--- src/rtl/link_output_arbiter.sv ---
// Wormhole output-link arbiter: round-robin on packet heads, packet lock until
// tail, credit-based flow control, registered link word.
module link_output_arbiter #(
    parameter int FLIT_SIZE = 82,
    parameter int NUM_IN    = 7,
    parameter int BUF_DEPTH = 8,
    parameter int CRD_W     = 4
) (
    input  logic                              clk,
    input  logic                              rst,
    input  logic [NUM_IN*(FLIT_SIZE+1)-1:0]   req_flit,
    output logic [NUM_IN-1:0]                 gnt,
    output logic [FLIT_SIZE:0]                out_flit,
    input  logic                              credit_ret,
    output logic [CRD_W-1:0]                  credits,
    output logic                              busy,
    output logic [2:0]                        owner,
    output logic                              proto_err
);

    localparam int               FW        = FLIT_SIZE + 1;
    localparam logic [0:0]       ST_IDLE   = 1'b0;
    localparam logic [0:0]       ST_LOCKED = 1'b1;
    localparam logic [CRD_W-1:0] CRD_FULL  = CRD_W'(BUF_DEPTH);
    localparam logic [CRD_W-1:0] CRD_ONE   = CRD_W'(1);
    localparam logic [2:0]       PTR_INIT  = 3'(NUM_IN - 1);

    // Round-robin position step positions after base, modulo NUM_IN.
    function automatic logic [2:0] wrap_idx(input logic [2:0] base, input int step);
        return 3'((int'(base) + step) % NUM_IN);
    endfunction

    logic [0:0]       state_q,     state_d;
    logic [2:0]       rr_ptr_q,    rr_ptr_d;
    logic [2:0]       owner_q,     owner_d;
    logic             busy_q,      busy_d;
    logic             proto_err_q, proto_err_d;
    logic [CRD_W-1:0] credits_q,   credits_d;
    logic [FW-1:0]    out_flit_q,  out_flit_d;

    logic [FW-1:0]     flit_s [NUM_IN];
    logic [NUM_IN-1:0] vld_s;
    logic [NUM_IN-1:0] head_s;
    logic [NUM_IN-1:0] tail_s;
    logic [NUM_IN-1:0] cand_s;
    logic              win_found_s;
    logic [2:0]        win_idx_s;
    logic              gnt_any_s;
    logic [2:0]        gnt_idx_s;
    logic [NUM_IN-1:0] gnt_s;
    logic [FW-1:0]     sel_flit_s;
    logic              sel_head_s;
    logic              sel_tail_s;

    // Split the requester bus into per-port flits and header flags.
    always_comb begin
        for (int i = 0; i < NUM_IN; i++) begin
            flit_s[i] = req_flit[i*FW +: FW];
            vld_s[i]  = flit_s[i][FLIT_SIZE];
            head_s[i] = flit_s[i][FLIT_SIZE-1];
            tail_s[i] = flit_s[i][FLIT_SIZE-2];
            cand_s[i] = vld_s[i] & head_s[i];
        end
    end

    // First head candidate after rr_ptr in circular order.
    always_comb begin
        win_found_s = 1'b0;
        win_idx_s   = 3'd0;
        for (int k = 1; k <= NUM_IN; k++) begin
            if (!win_found_s && cand_s[wrap_idx(rr_ptr_q, k)]) begin
                win_found_s = 1'b1;
                win_idx_s   = wrap_idx(rr_ptr_q, k);
            end else begin
                win_found_s = win_found_s;
            end
        end
    end

    // Grant selection; a locked packet only competes with itself.
    always_comb begin
        gnt_any_s = 1'b0;
        gnt_idx_s = 3'd0;
        if (!rst) begin
            gnt_any_s = 1'b0;
        end else if (credits_q == '0) begin
            gnt_any_s = 1'b0;
        end else if (state_q == ST_LOCKED) begin
            gnt_any_s = vld_s[owner_q];
            gnt_idx_s = owner_q;
        end else begin
            gnt_any_s = win_found_s;
            gnt_idx_s = win_idx_s;
        end
        gnt_s      = gnt_any_s ? (NUM_IN'(1) << gnt_idx_s) : '0;
        sel_flit_s = flit_s[gnt_idx_s];
        sel_head_s = head_s[gnt_idx_s];
        sel_tail_s = tail_s[gnt_idx_s];
    end

    // Next-state: lock tracking, credit accounting and link word.
    always_comb begin
        state_d     = state_q;
        rr_ptr_d    = rr_ptr_q;
        owner_d     = owner_q;
        proto_err_d = proto_err_q;
        credits_d   = credits_q;
        out_flit_d  = gnt_any_s ? sel_flit_s : '0;

        case (state_q)
            ST_IDLE: begin
                if (gnt_any_s) begin
                    rr_ptr_d = gnt_idx_s;
                    if (!sel_tail_s) begin
                        state_d = ST_LOCKED;
                        owner_d = gnt_idx_s;
                    end else begin
                        state_d = ST_IDLE;
                    end
                end else begin
                    state_d = ST_IDLE;
                end
            end
            ST_LOCKED: begin
                if (gnt_any_s) begin
                    if (sel_head_s) begin
                        proto_err_d = 1'b1;
                    end else begin
                        proto_err_d = proto_err_q;
                    end
                    state_d = sel_tail_s ? ST_IDLE : ST_LOCKED;
                end else begin
                    state_d = ST_LOCKED;
                end
            end
            default: begin
                state_d = ST_IDLE;
            end
        endcase

        // A return at full credit without a matching grant is a downstream bug.
        case ({gnt_any_s, credit_ret})
            2'b10: begin
                credits_d = credits_q - CRD_ONE;
            end
            2'b01: begin
                if (credits_q == CRD_FULL) begin
                    proto_err_d = 1'b1;
                end else begin
                    credits_d = credits_q + CRD_ONE;
                end
            end
            default: begin
                credits_d = credits_q;
            end
        endcase

        busy_d = (state_d == ST_LOCKED);
    end

    // State registers with synchronous active-low reset.
    always_ff @(posedge clk) begin
        if (!rst) begin
            state_q     <= ST_IDLE;
            rr_ptr_q    <= PTR_INIT;
            owner_q     <= 3'd0;
            busy_q      <= 1'b0;
            proto_err_q <= 1'b0;
            credits_q   <= CRD_FULL;
            out_flit_q  <= '0;
        end else begin
            state_q     <= state_d;
            rr_ptr_q    <= rr_ptr_d;
            owner_q     <= owner_d;
            busy_q      <= busy_d;
            proto_err_q <= proto_err_d;
            credits_q   <= credits_d;
            out_flit_q  <= out_flit_d;
        end
    end

    assign gnt       = gnt_s;
    assign out_flit  = out_flit_q;
    assign credits   = credits_q;
    assign busy      = busy_q;
    assign owner     = owner_q;
    assign proto_err = proto_err_q;

endmodule

--- config.mk ---
export PLATFORM = asap7
export DESIGN_NAME = link_output_arbiter
export DESIGN_NICKNAME = d
export VERILOG_FILES = /design/src/rtl/link_output_arbiter.sv
export SDC_FILE = /design/constraint.sdc
export NUM_CORES = 1
export LEC_CHECK = 0
export BUFFER_PORTS_ARGS = -buffer_cell BUFx2_ASAP7_75t_R
export CORE_AREA = 1 1 22.2 22.4
export CORNER = WC
export CTS_BUF_LIST = BUFx8_ASAP7_75t_R
export DETAILED_ROUTE_END_ITERATION = 12
export DIE_AREA = 0 0 23.2 23.4
export PLACE_DENSITY_LB_ADDON = 0.05
export SLEW_MARGIN = 20
export SYNTH_ARGS = -nofsm -noshare
export SYNTH_HDL_FRONTEND = slang
export SYNTH_SLANG_ARGS = --single-unit
--- constraint.sdc ---
# times in ps, capacitances in fF
create_clock -name clk -period 930 [get_ports clk]
set_input_delay 46.5 -clock clk [delete_from_list [all_inputs] [get_ports clk]]
set_output_delay 46.5 -clock clk [all_outputs]
set_load 2 [all_outputs]
# ---- Word level (Yosys, flattened, before mapping)
# Index checks and enable logic that the tools add are counted.
dict set report classes {
  addsub 9
  n_lt_le_gt_ge 10
  n_eq_ne 4
  reduce_logical 18
  shift 1
  div 7
  mux 55
  n_bitwise 10
}
# cell count
set ops {}
lappend ops {{$bmux 83 s3} 1}
lappend ops {{$mod 32x4->32 const B} 7}
lappend ops {{$mux 83} 2}
lappend ops {{$lt 3x4->1 const B} 9}
lappend ops {{$bmux 1 s3} 10}
lappend ops {{$mux 3} 10}
lappend ops {{$mux 1} 28}
lappend ops {{$add 3x3->4 const B} 4}
lappend ops {{$add 3x2->4 const B} 2}
lappend ops {{$pmux 4 s2} 1}
lappend ops {{$and 1x1->1} 7}
lappend ops {{$mux 7} 1}
lappend ops {{$shl 1x3->7 const A} 1}
lappend ops {{$logic_and 1x1->1} 6}
lappend ops {{$logic_not 1->1} 6}
lappend ops {{$reduce_and 2->1} 3}
lappend ops {{$add 3x1->4 const B} 1}
lappend ops {{$add 4x1->4 const B} 1}
lappend ops {{$eq 4x4->1 const B} 1}
lappend ops {{$ge 4x4->1 const B} 1}
lappend ops {{$logic_not 4->1} 1}
lappend ops {{$mux 4} 1}
lappend ops {{$not 3->4} 1}
lappend ops {{$sub 4x1->4 const B} 1}
lappend ops {{other kinds (7)} 8}
dict set report word_totals {
  inputBits 584
  regBits 95
  out_inout_bits 99
}

# ---- Logic depth before layout (Yosys ltp)
# Gate-level depths: netlist (run 1).
dict set report logic_depth {
  depth_word 33
  depth_mapped 16
}

# ---- Worst setup path before layout (run 1)
# Ideal clock, no wire load.
dict set report synth_path {
  path_type {register to register}
  from {reg rr_ptr_q[0]}
  to {reg owner_q[2], in the netlist owner[2]}
  setup_ps 27.6
  path_slack_ps 156.6
  stages_incl_launch_ff 16
  required_time_ps 902.4
  synth_period_minus_slack_ps 773.4
  arrival_time_ps 745.8
  cell_sequence {DFFHQNx1 -> BUFx6f -> AND2x2 -> AO32x1 -> AO221x1 -> AOI21x1 -> AND5x2 -> AND4x1 -> OA31x2 -> AND3x1 -> BUFx3 -> BUFx2 -> AOI22x1 -> AOI22x1 -> AO32x1 -> BUFx2}
}
dict set report synth_via {
  elab_chain_len 30
  word_cells_on_any_way 64
  cone_classes {7 x add/sub; 7 x div; 36 x mux; 1 x bitwise; 13 x reduce/logical}
}
# item line_no
set synth_lines {}
lappend synth_lines {{from (decl)} 34} ;# logic [2:0] rr_ptr_q, rr_ptr_d;
lappend synth_lines {{from (signal assigned)} 173} ;# rr_ptr_q <= rr_ptr_d;
lappend synth_lines {{$add 3x1->4} 30} ;# return 3'((int'(base) + step) % NUM_IN);
lappend synth_lines {{$mod 32x4->32} 30}
lappend synth_lines {{$bmux 1 s3} 71} ;# if (!win_found_s && cand_s[wrap_idx(rr_ptr_q, k)]) begin
lappend synth_lines {{$mux 1 (not written as such)} 71}
lappend synth_lines {{$mux 1} 71}
lappend synth_lines {{$logic_not 1->1} 71}
lappend synth_lines {{$logic_and 1x1->1} 71}
lappend synth_lines {{$mux 1} 71}
lappend synth_lines {{[14 not listed]} n/a}
lappend synth_lines {{$mux 3} 71}
lappend synth_lines {{$mux 3} 88} ;# end else if (state_q == ST_LOCKED) begin
lappend synth_lines {{$mux 3} 86} ;# end else if (credits_q == '0) begin
lappend synth_lines {{$mux 3} 84} ;# if (!rst) begin
lappend synth_lines {{$bmux 1 s3} 98} ;# sel_tail_s = tail_s[gnt_idx_s];
lappend synth_lines {{$mux 1 (not written as such)} 98}
lappend synth_lines {{$not 1->1 (no source line)} n/a}
lappend synth_lines {{$reduce_and 3->1 (no source line)} n/a}
lappend synth_lines {{to (signal assigned)} 174} ;# owner_q <= owner_d;
lappend synth_lines {{to (decl)} 35} ;# logic [2:0] owner_q, owner_d;
# Parallel ways exist; a longest one is shown, timed or not. The select of a mux whose other input is x is not followed.
# A chain may end at the register's enable or synchronous reset.

# ---- Worst setup path in the final report (run 1)
dict set report layout_path {
  from {reg rr_ptr_q[1]}
  to {out gnt[1]}
}
dict set report layout_via {
  elab_chain_len 28
  word_cells_on_any_way 62
  cone_classes {7 x add/sub; 7 x div; 1 x shift; 35 x mux; 12 x reduce/logical}
}
# item line_no
set layout_lines {}
lappend layout_lines {{$add 3x1->4} 30}
lappend layout_lines {{$mod 32x4->32} 30}
lappend layout_lines {{$bmux 1 s3} 71}
lappend layout_lines {{$mux 1 (not written as such)} 71}
lappend layout_lines {{$mux 1} 71}
lappend layout_lines {{$logic_not 1->1} 71}
lappend layout_lines {{$logic_and 1x1->1} 71}
lappend layout_lines {{$mux 1} 71}
lappend layout_lines {{[12 not listed]} n/a}
lappend layout_lines {{$logic_not 1->1} 71}
lappend layout_lines {{$logic_and 1x1->1} 71}
lappend layout_lines {{$mux 3} 71}
lappend layout_lines {{$mux 3} 88}
lappend layout_lines {{$mux 3} 86}
lappend layout_lines {{$mux 3} 84}
lappend layout_lines {{$shl 1x3->7} 95} ;# gnt_s = gnt_any_s ? (NUM_IN'(1) << gnt_idx_s) : '0;
lappend layout_lines {{$mux 7 *} 95}
lappend layout_lines {{to (decl)} 12} ;# output logic [NUM_IN-1:0] gnt,
# Mark *: on every way between the ends. The rest lies on a longest branch, timed or not. The select of a mux whose other input is x is not followed.

==> flow_metrics.tcl, run 1 <==
set metrics [dict create \
    outcome "completed" \
    coreArea_um2 446 \
    grt_max_degree 96 \
    internal_power_w 0.000535 \
    cts_buffer_depth 2 \
    dieArea_um2 543 \
    grt_use_total 0.135 \
    placed_cell_area_um2 161 \
    power_frac_clock 0.073 \
    cap_viol_max_count 0 \
    drive_gt1_frac 0.572 \
    vias 14000 \
    finalNetCount 2161 \
    start_util 0.251 \
    drt-initial-drc-count 516 \
    report.final.slew_viol_count 0 \
    fin_crit_sh 0.987 \
    synth_xor_area_frac 0.0115 \
    placed_cells 1648 \
    synthAdderAreaFrac 0.00183 \
    place.detailed.hpwl_um 5210 \
    p_sw_frac 0.443 \
    path_class "flop to output port" \
    synth_compound_area_frac 0.507 \
    die_h_um 23.4 \
    avgSynthCellArea_um2 0.127 \
    fmax_mhz 1090 \
    ant_nets 0 \
    area_growth_pct 52.0 \
    tightest_slew_ps 185 \
    die_w_um 23.2 \
    fin_hold_ws_ps 6.09 \
    crit_arrival_ps 872 \
    fin_worst_skew_ps 5.73 \
    grt_pass1_wl_um 8670 \
    io_buffers 682 \
    comb_power_share 0.746 \
    ys_warn_count 1 \
    clk-insertion-delay-late_ps 84 \
    antenna_cells 0 \
    cts_root_buffer "BUFx8" \
    synth_comb_area_leader "compound AO/OA/AOI/OAI gates" \
    wl_per_cell_um 3.72 \
    drc 0 \
    start_kind "flop" \
    synthSimpleGateAreaFrac 0.117 \
    cts_tree "built" \
    grt_pass1_vias 12800 \
    vias_per_cell 8.05 \
    slew_headroom 0.421 \
    routed_wirelength_um 6460 \
    cp-end-kind "output port" \
    cts_buffers 9 \
    hp-class "input port to flop" \
    ys_seq_area_frac 0.248 \
    htreeDepth 3 \
    p_switching_w 0.000428 \
    grt-ovfl-total 0 \
    final-setup-viol-count 0 \
    synth_nets 1463 \
    fin_area_um2 170 \
    fin_cells 1737 \
    synth_area_um2 112 \
    vdd_drop_max_v 0.00171 \
    dr.pass1.iters 5 \
    fin_crit_ps 918 \
    place_congestion 0.623 \
    rows 78 \
    clock_sinks 95 \
    powerDensity_nw_per_um2 5680 \
    seq_power_share 0.181 \
    ys.flop_type "DFFHQNx1" \
    synthCells 878 \
    ioPinCount 683 \
    synth.distinct_cells 42 \
    p_leak_nw 1970 \
    hold_violations 0 \
    fillers 2383 \
    crit_required_ps 884 \
    async_flop_share 0 \
    final_util 0.381 \
    worstPathMaxFanout 95 \
    clkTransAtPathRegs_ps 31 \
    ys_seq_elements 95 \
]
[kinds of logic after synthesis]
logic type	count (synthesis)
xor+xnor	8
compound gates	431
simple gates	136
flops	95
buf+inv	207
fa+ha+maj	1
[cell type report]
cell class | count | area [µm²] | share of cell area
flip-flops and latches | 95 | 27.7 | 0.163
well taps | 156 | 4.55 | 0.0268
clock buffers | 10 | 1.75 | 0.0103
repair buffers | 788 | 58.5 | 0.345
multi-input cells | 577 | 71.9 | 0.423
inverters | 105 | 4.65 | 0.0274
clock inverters | 6 | 0.729 | 0.00429
[final timing paths]
| path | from | to | slack (ps) | depth (start not counted) |
|---|---|---|---|---|
| hold / removal | req_flit[486] | out_flit[71]$_SDFF_PN0_ | 6 | 2 |
| setup reg to reg | rr_ptr_q[1]$_SDFFE_PN1P_ | owner[1]$_SDFFE_PN0P_ | 21 | 14 |
| hold reg to reg | credits[3]$_SDFFE_PN1P_ | credits[3]$_SDFFE_PN1P_ | 118 | 2 |
| setup / recovery | rr_ptr_q[1]$_SDFFE_PN1P_ | gnt[1] | 12 | 13 |
[synth_stat cells (all sizes together), types with 11 or more instances]
library cell  count  area, µm²
AO221           153       22.3
INV             105       4.65
BUF             102       8.11
DFFHQN           95       27.7
AO22             92       12.1
AO32             82       9.56
AND2             37       3.30
AO21             37       3.24
NAND2            27       2.36
AND3             19       1.66
OR3              17       1.49
OA21             12       1.22
AO222            11       1.92
OA211            11       1.28
[cells in the final DEF (no fill, tap or decap), drive strengths merged, types with 17 or more instances in the layout]
cell type and n:
INV 110, AO221 153, AND2 38, AO22 92, AO21 37, BUF 798, AND3 19, DFFHQN 95
NAND2 27, OR3 17, AO32 82
[through the flow]
| stage | power (W) | TNS [ps] | worst slack, ps |
|---|---|---|---|
| after floorplan | 0.000735 | 0 | 157 |
| after global placement | 0.000881 | 0 | 11.5 |
| after detailed placement | 0.000876 | 0 | 10.7 |
| after CTS | 0.000958 | 0 | 0.751 |
| after global routing | 0.00100 | -24.1 | -13.2 |
| final | 0.000965 | 0 | 11.9 |
[flip-flops by register name (all words and copies together), names as in the netlist]
name and count:
proto_err 1, rr_ptr_q 3, owner 3, credits 4, busy 1, out_flit 83
[power groups by stage]
stage               Combinational [W]   Clock, W  Sequential (W)
finish                       0.000720  0.0000705        0.000175
floorplan                    0.000560          0        0.000175
global route                 0.000753  0.0000754        0.000176
CTS                          0.000711  0.0000721        0.000175
global placement             0.000701          0        0.000180
detailed placement           0.000697          0        0.000180
[timing repair]
action	4_1_cts	5_1_grt
hold endpoints to repair	51	9
cloned	0	1
setup buffers	8	5
endpoints found under the setup margin	6	6
pin swaps	0	3
resized for setup	6	12
hold buffers	51	9
[worst max-delay path: stages (launching register included)]
cell      delay (ps)
DFFHQNx2         107
BUFx2             53
AND2x2            41
AO32x1            48
AO221x1           54
AOI21x1           42
BUFx2             51
OA31x2            46
AO22x1            36
AND5x1            82
OA21x2            60
BUFx12f           44
AND2x4            52
BUFx2             31
[routing by layer]
layer	GRT usage	vias up	wire length, µm
M1	-	4971	-
M3	0.242	1406	2670
M5	0.0914	10	712
M2	0.256	7129	2010
M6	0	8	4
M7	0	-	0
M4	0.0834	461	1050
No activity file was read; power rests on OpenSTA's default activity.
==> run 2, diff against run 1 <==
CORE_AREA = 1 1 22.3 22.5   (was 1 1 22.2 22.4)
DIE_AREA = 0 0 23.3 23.5   (was 0 0 23.2 23.4)
clock period = 1070 ps   (was 930 ps; I/O delays follow)
==> run 2 against run 1 <==
Power shrank 15%. Design area shrank 3.4%. Sequential cell count is the same. Die area grew 0.86%. Setup slack gained 51 ps. Worst hold slack lost 0.78 ps. Sequential share of layout area grew 0.55 points. Core utilization shrank 1.8 points. Critical path type unchanged. Non-clock buffer count shrank 70. Global-route usage grew 0.32 points. Count of clock-buffer cells in the layout is the same. Register-to-register slack gained 82 ps.
==> flow_metrics.tcl, run 2 (synthesis results as in run 1) <==
set metrics [dict create \
    rows 79 \
    grt_use_total 0.138 \
    crit_arrival_ps 954 \
    hp-class "input port to flop" \
    grt_pass1_wl_um 8830 \
    clock_sinks 95 \
    antenna_cells 0 \
    setup_slack_ps 62.5 \
    largest_reg_flops 83 \
    path_class "flop to output port" \
    place_congestion 0.595 \
    p_switching_w 0.000364 \
    drt-initial-drc-count 471 \
    dr.pass1.iters 4 \
    die_h_um 23.5 \
    most-common-layout-cells "BUFx2 (699), AO221x1 (153), INVx1 (105)" \
    cts_root_buffer "BUFx8" \
    pre_cts_slack_ps 120 \
    drive_gt1_frac 0.548 \
    tightest_slew_ps 207 \
    fin_worst_skew_ps 5.86 \
    placed_cells 1640 \
    cp-end-kind "output port" \
    setup_tns_ps 0 \
    coreArea_um2 453 \
    ant_nets 0 \
    placed_cell_area_um2 160 \
    final_util 0.362 \
    p_sw_frac 0.444 \
    routed_wirelength_um 6600 \
    clk-insertion-delay-late_ps 86 \
    comb_power_share 0.740 \
    fin_cells 1668 \
    vias 13800 \
    seq_power_share 0.187 \
    grt_max_degree 109 \
    clkTransAtPathRegs_ps 30 \
    wl_per_cell_um 3.95 \
    final-setup-viol-count 0 \
    start_util 0.247 \
    hold_violations 0 \
    finalNetCount 2090 \
    rsz0062_at_grt "false" \
    dieArea_um2 548 \
    power_frac_clock 0.074 \
    drc 0 \
    area_growth_pct 46.9 \
    start_kind "flop" \
    outcome "completed" \
    htreeDepth 3 \
    final_common_cell "BUFx2" \
    vdd_drop_max_v 0.00303 \
    cts_buffers 9 \
    cts_buffer_depth 2 \
    p_leak_nw 1890 \
    slew_headroom 0.353 \
    cap_viol_max_count 0 \
    fin_crit_sh 0.942 \
    post-cts-setup-buffer-count 0 \
    io_buffers 682 \
    grt-ovfl-total 0 \
    report.final.slew_viol_count 0 \
    vias_per_cell 8.24 \
    die_w_um 23.3 \
    fin_crit_ps 1008 \
    worstPathMaxFanout 27 \
    fin_area_um2 164 \
    crit_required_ps 1017 \
    cts_tree "built" \
    grt_pass1_vias 12400 \
    ioPinCount 683 \
    fmax_mhz 993 \
    powerDensity_nw_per_um2 4990 \
    internal_power_w 0.000453 \
    place.detailed.hpwl_um 5300 \
]
run 2: cell types whose count changed in the layout (fill, tap and decap cells not counted), sizes merged:
cell / before / now
AND2: 38 / 37
BUF: 798 / 728
run 2: timing repair:
item	4_1_cts	5_1_grt
hold endpoints to repair	0	10
hold buffers	0	10
resized for setup	0	0
run 2: power groups by stage:
stage                     clock network [W]  registers (W)  logic, W
final                             0.0000602       0.000153  0.000605
after global routing              0.0000640       0.000154  0.000636
after CTS                         0.0000618       0.000153  0.000600
after detailed placement                  0       0.000156  0.000598
after global placement                    0       0.000156  0.000599
after floorplan                           0       0.000152  0.000487
run 2: worst paths after layout:
path                            startpoint                      end  slack [ps]  cells past startpoint
setup / recovery  rr_ptr_q[1]$_SDFFE_PN1P_                   gnt[5]          62                     12
hold reg to reg    credits[3]$_SDFFE_PN1P_  credits[3]$_SDFFE_PN1P_         118                      2
hold / removal                         rst  credits[3]$_SDFFE_PN1P_           5                      2
setup reg to reg  rr_ptr_q[1]$_SDFFE_PN1P_   out_flit[8]$_SDFF_PN0_         103                     15
run 2: through the flow:
step	hold WS, ps	total power (W)
global route	0.00311	0.000853
floorplan	75.1	0.000639
CTS	2.06	0.000814
detailed placement	99.3	0.000754
finish	5.31	0.000818
global placement	100	0.000756
run 2: cell type report:
cell class / count / area [µm²]
clock inverter: 6 / 0.642
multi-input combinational: 576 / 71.3
clock buffer: 10 / 1.75
timing repair buffer: 718 / 53.5
fill: 2393 / 289
sequential: 95 / 27.7
inverter: 105 / 4.65
tap: 158 / 4.61
run 2: layer usage:
layer | global-route usage | wire length (µm) | up-vias
M4 | 0.0944 | 1080 | 507
M6 | 0 | 0 | 0
M5 | 0.0997 | 791 | 6
M1 | - | - | 4829
M7 | 0 | 0 | -
M2 | 0.271 | 2140 | 7055
M3 | 0.230 | 2590 | 1353
run 2: critical path, cell delays in order, from the launching register on:
cell and delay, ps:
DFFHQNx1 128, BUFx3 75, AND3x1 40, AO21x1 34, AO32x1 56, OR3x1 67
OR5x1 78, OAI21x1 34, NAND2x1 56, AND2x2 88, AND2x2 74, BUFx3 68
BUFx2 55
==> run 3, diff against run 2 <==
PLACE_DENSITY = 0.58   (was unset)
PLACE_DENSITY_LB_ADDON = unset   (was 0.05)
clock period = 1190 ps   (was 1070 ps; I/O delays follow)
==> run 3 against run 2 <==
Count of clock-buffer cells in the layout is 1 lower. Sequential power fell by 9.8%. Wire length fell by 11%. Sequential share of layout area rose by 0.25 points. Power shrank 12%. Critical path depth is 1 lower. Clock power shrank 15%. Critical path type unchanged.
==> flow_metrics.tcl, run 3 (synthesis results as in run 1) <==
set metrics [dict create \
    power_frac_clock 0.071 \
    start_util 0.247 \
    fin_area_um2 162 \
    place_congestion 0.634 \
    seq_power_share 0.192 \
    wl_per_cell_um 3.54 \
    crit_chain "BUFx2 -> OR3x1 -> AO21x1 -> AND3x1 -> AND5x1 -> AO32x1 -> OA31x2 -> OA21x2 -> AND2x2 -> BUFx3 -> BUFx2" \
    outcome "completed" \
    post-cts-setup-buffer-count 0 \
    hold_path_depth 2 \
    vias 13600 \
    fin_worst_skew_ps 5.50 \
    most-common-layout-cells "BUFx2 (691), AO221x1 (153), INVx1 (103)" \
    clk-insertion-delay-late_ps 85 \
    reg2reg_to "out_flit[39]$_SDFF_PN0_" \
    cpPeakStageDelay_ps 141 \
    grt_max_degree 87 \
    p_sw_frac 0.449 \
    p_switching_w 0.000324 \
    start_kind "flop" \
    fin_crit_sh 0.901 \
    hp-start "rst" \
    cpMostUsedCell "BUFx2" \
    final_common_cell "BUFx2" \
    die_h_um 23.5 \
    multi_input_area_um2 71.3 \
    p_leak_nw 1820 \
    antenna_cells 0 \
    placed_cells 1634 \
    vias_per_cell 8.25 \
    rows 79 \
    dieArea_um2 548 \
    cap_viol_max_count 0 \
    dr.pass1.iters 5 \
    largest_reg_flops 83 \
    cts_tree "built" \
    place.detailed.hpwl_um 4690 \
    routed_wirelength_um 5840 \
    die_w_um 23.3 \
    cts_buffer_depth 2 \
    htreeDepth 3 \
    placed_cell_area_um2 160 \
    r2r-start "rr_ptr_q[0]$_SDFFE_PN0P_" \
    internal_power_w 0.000396 \
    worstRegToRegCells 12 \
    grt_util_m3 0.203 \
    slew_headroom 0.181 \
    ant_nets 0 \
    crit_arrival_ps 1012 \
    drt-initial-drc-count 574 \
    cts_buffers 9 \
    comb_power_share 0.737 \
    final-setup-viol-count 0 \
    area_growth_pct 44.8 \
    fin_hold_ws_ps 10.8 \
    r2r_slack_ps 186 \
    gr-usage-m4 0.0799 \
    tightest_slew_ps 262 \
    drive_gt1_frac 0.543 \
    finalNetCount 2072 \
    io_buffers 682 \
    fillers 2209 \
    hold_violations 0 \
    cts_root_buffer "BUFx8" \
    fin_cells 1648 \
    cp-end-kind "output port" \
    grt_pass1_wl_um 7970 \
    grt-busiest-layer "M2" \
    powerDensity_nw_per_um2 4460 \
    ioPinCount 683 \
    postCtsHoldBufs 0 \
    grt_use_m2 0.237 \
    cts_resized 0 \
    grt_use_total 0.121 \
    crit_required_ps 1131 \
    worstPathMaxFanout 39 \
    slowest_stage "DFFHQNx1" \
    report.final.slew_viol_count 0 \
    hp-class "input port to flop" \
    path_class "flop to output port" \
    min_to "credits[3]$_SDFFE_PN1P_" \
    drc 0 \
    setup_tns_ps 0 \
    clock_sinks 95 \
    grt-ovfl-total 0 \
    coreArea_um2 453 \
    fmax_mhz 933 \
    vdd_drop_max_v 0.00200 \
    grt_pass1_vias 12400 \
    rsz0062_at_grt "false" \
    regArea_um2 27.7 \
    fin_crit_ps 1072 \
    clkTransAtPathRegs_ps 30 \
]
## run 3: changes by cell type in the layout (fill, tap and decap cells not counted), sizes merged
cell  delta
BUF     -19
INV      -1
## run 3: per-stage QoR
stage | power, W | utilization | setup WS, ps
global route | 0.000749 | 0.357 | 80.1
finish | 0.000721 | 0.357 | 118
detailed placement | 0.000669 | 0.352 | 219
floorplan | 0.000574 | - | 417
CTS | 0.000720 | 0.357 | 118
global placement | 0.000668 | 0.352 | 224
## run 3: worst max-delay path, delay by kind of cell, from the launching register on
family                 cells  cell delay, ps
AO/OA/AOI/OAI              4             250
buffers and inverters      3             242
flip-flops                 1             141
AND/OR/NAND/NOR            4             274
## run 3: cell type report
type / count / area share
Multi-Input combinational cell: 576 / 0.441
Timing Repair Buffer: 700 / 0.317
Clock buffer: 9 / 0.00974
Tap cell: 158 / 0.0285
Sequential cell: 95 / 0.171
Clock inverter: 5 / 0.00388
Inverter: 105 / 0.0288
## run 3: how the worst max path moves through the flow
stage	start	endpoint	cells after the start
2_1_floorplan	rr_ptr_q[0]$_SDFFE_PN0P_	owner[2]$_SDFFE_PN0P_	15
3_3_place_gp	rr_ptr_q[0]$_SDFFE_PN0P_	gnt[5]	12
3_5_place_dp	rr_ptr_q[0]$_SDFFE_PN0P_	gnt[5]	11
4_1_cts	rr_ptr_q[0]$_SDFFE_PN0P_	gnt[5]	11
5_1_grt	rr_ptr_q[0]$_SDFFE_PN0P_	gnt[5]	11
6_report	rr_ptr_q[0]$_SDFFE_PN0P_	gnt[5]	11
## run 3: power by group through the flow
stage	Sequential [W]	Clock [W]	Combinational, W
3_5_place_dp	0.000141	0	0.000528
3_3_place_gp	0.000141	0	0.000526
5_1_grt	0.000140	0.0000547	0.000555
4_1_cts	0.000138	0.0000522	0.000529
6_report	0.000138	0.0000511	0.000532
2_1_floorplan	0.000137	0	0.000438
## run 3: routing by layer
layer,vias up,share of wire,wire length [µm]
M1,4792,-,-
M2,6765,0.30,1740
M3,1572,0.39,2290
M4,466,0.19,1120
M5,2,0.12,693
M6,0,0,0
M7,-,0,0
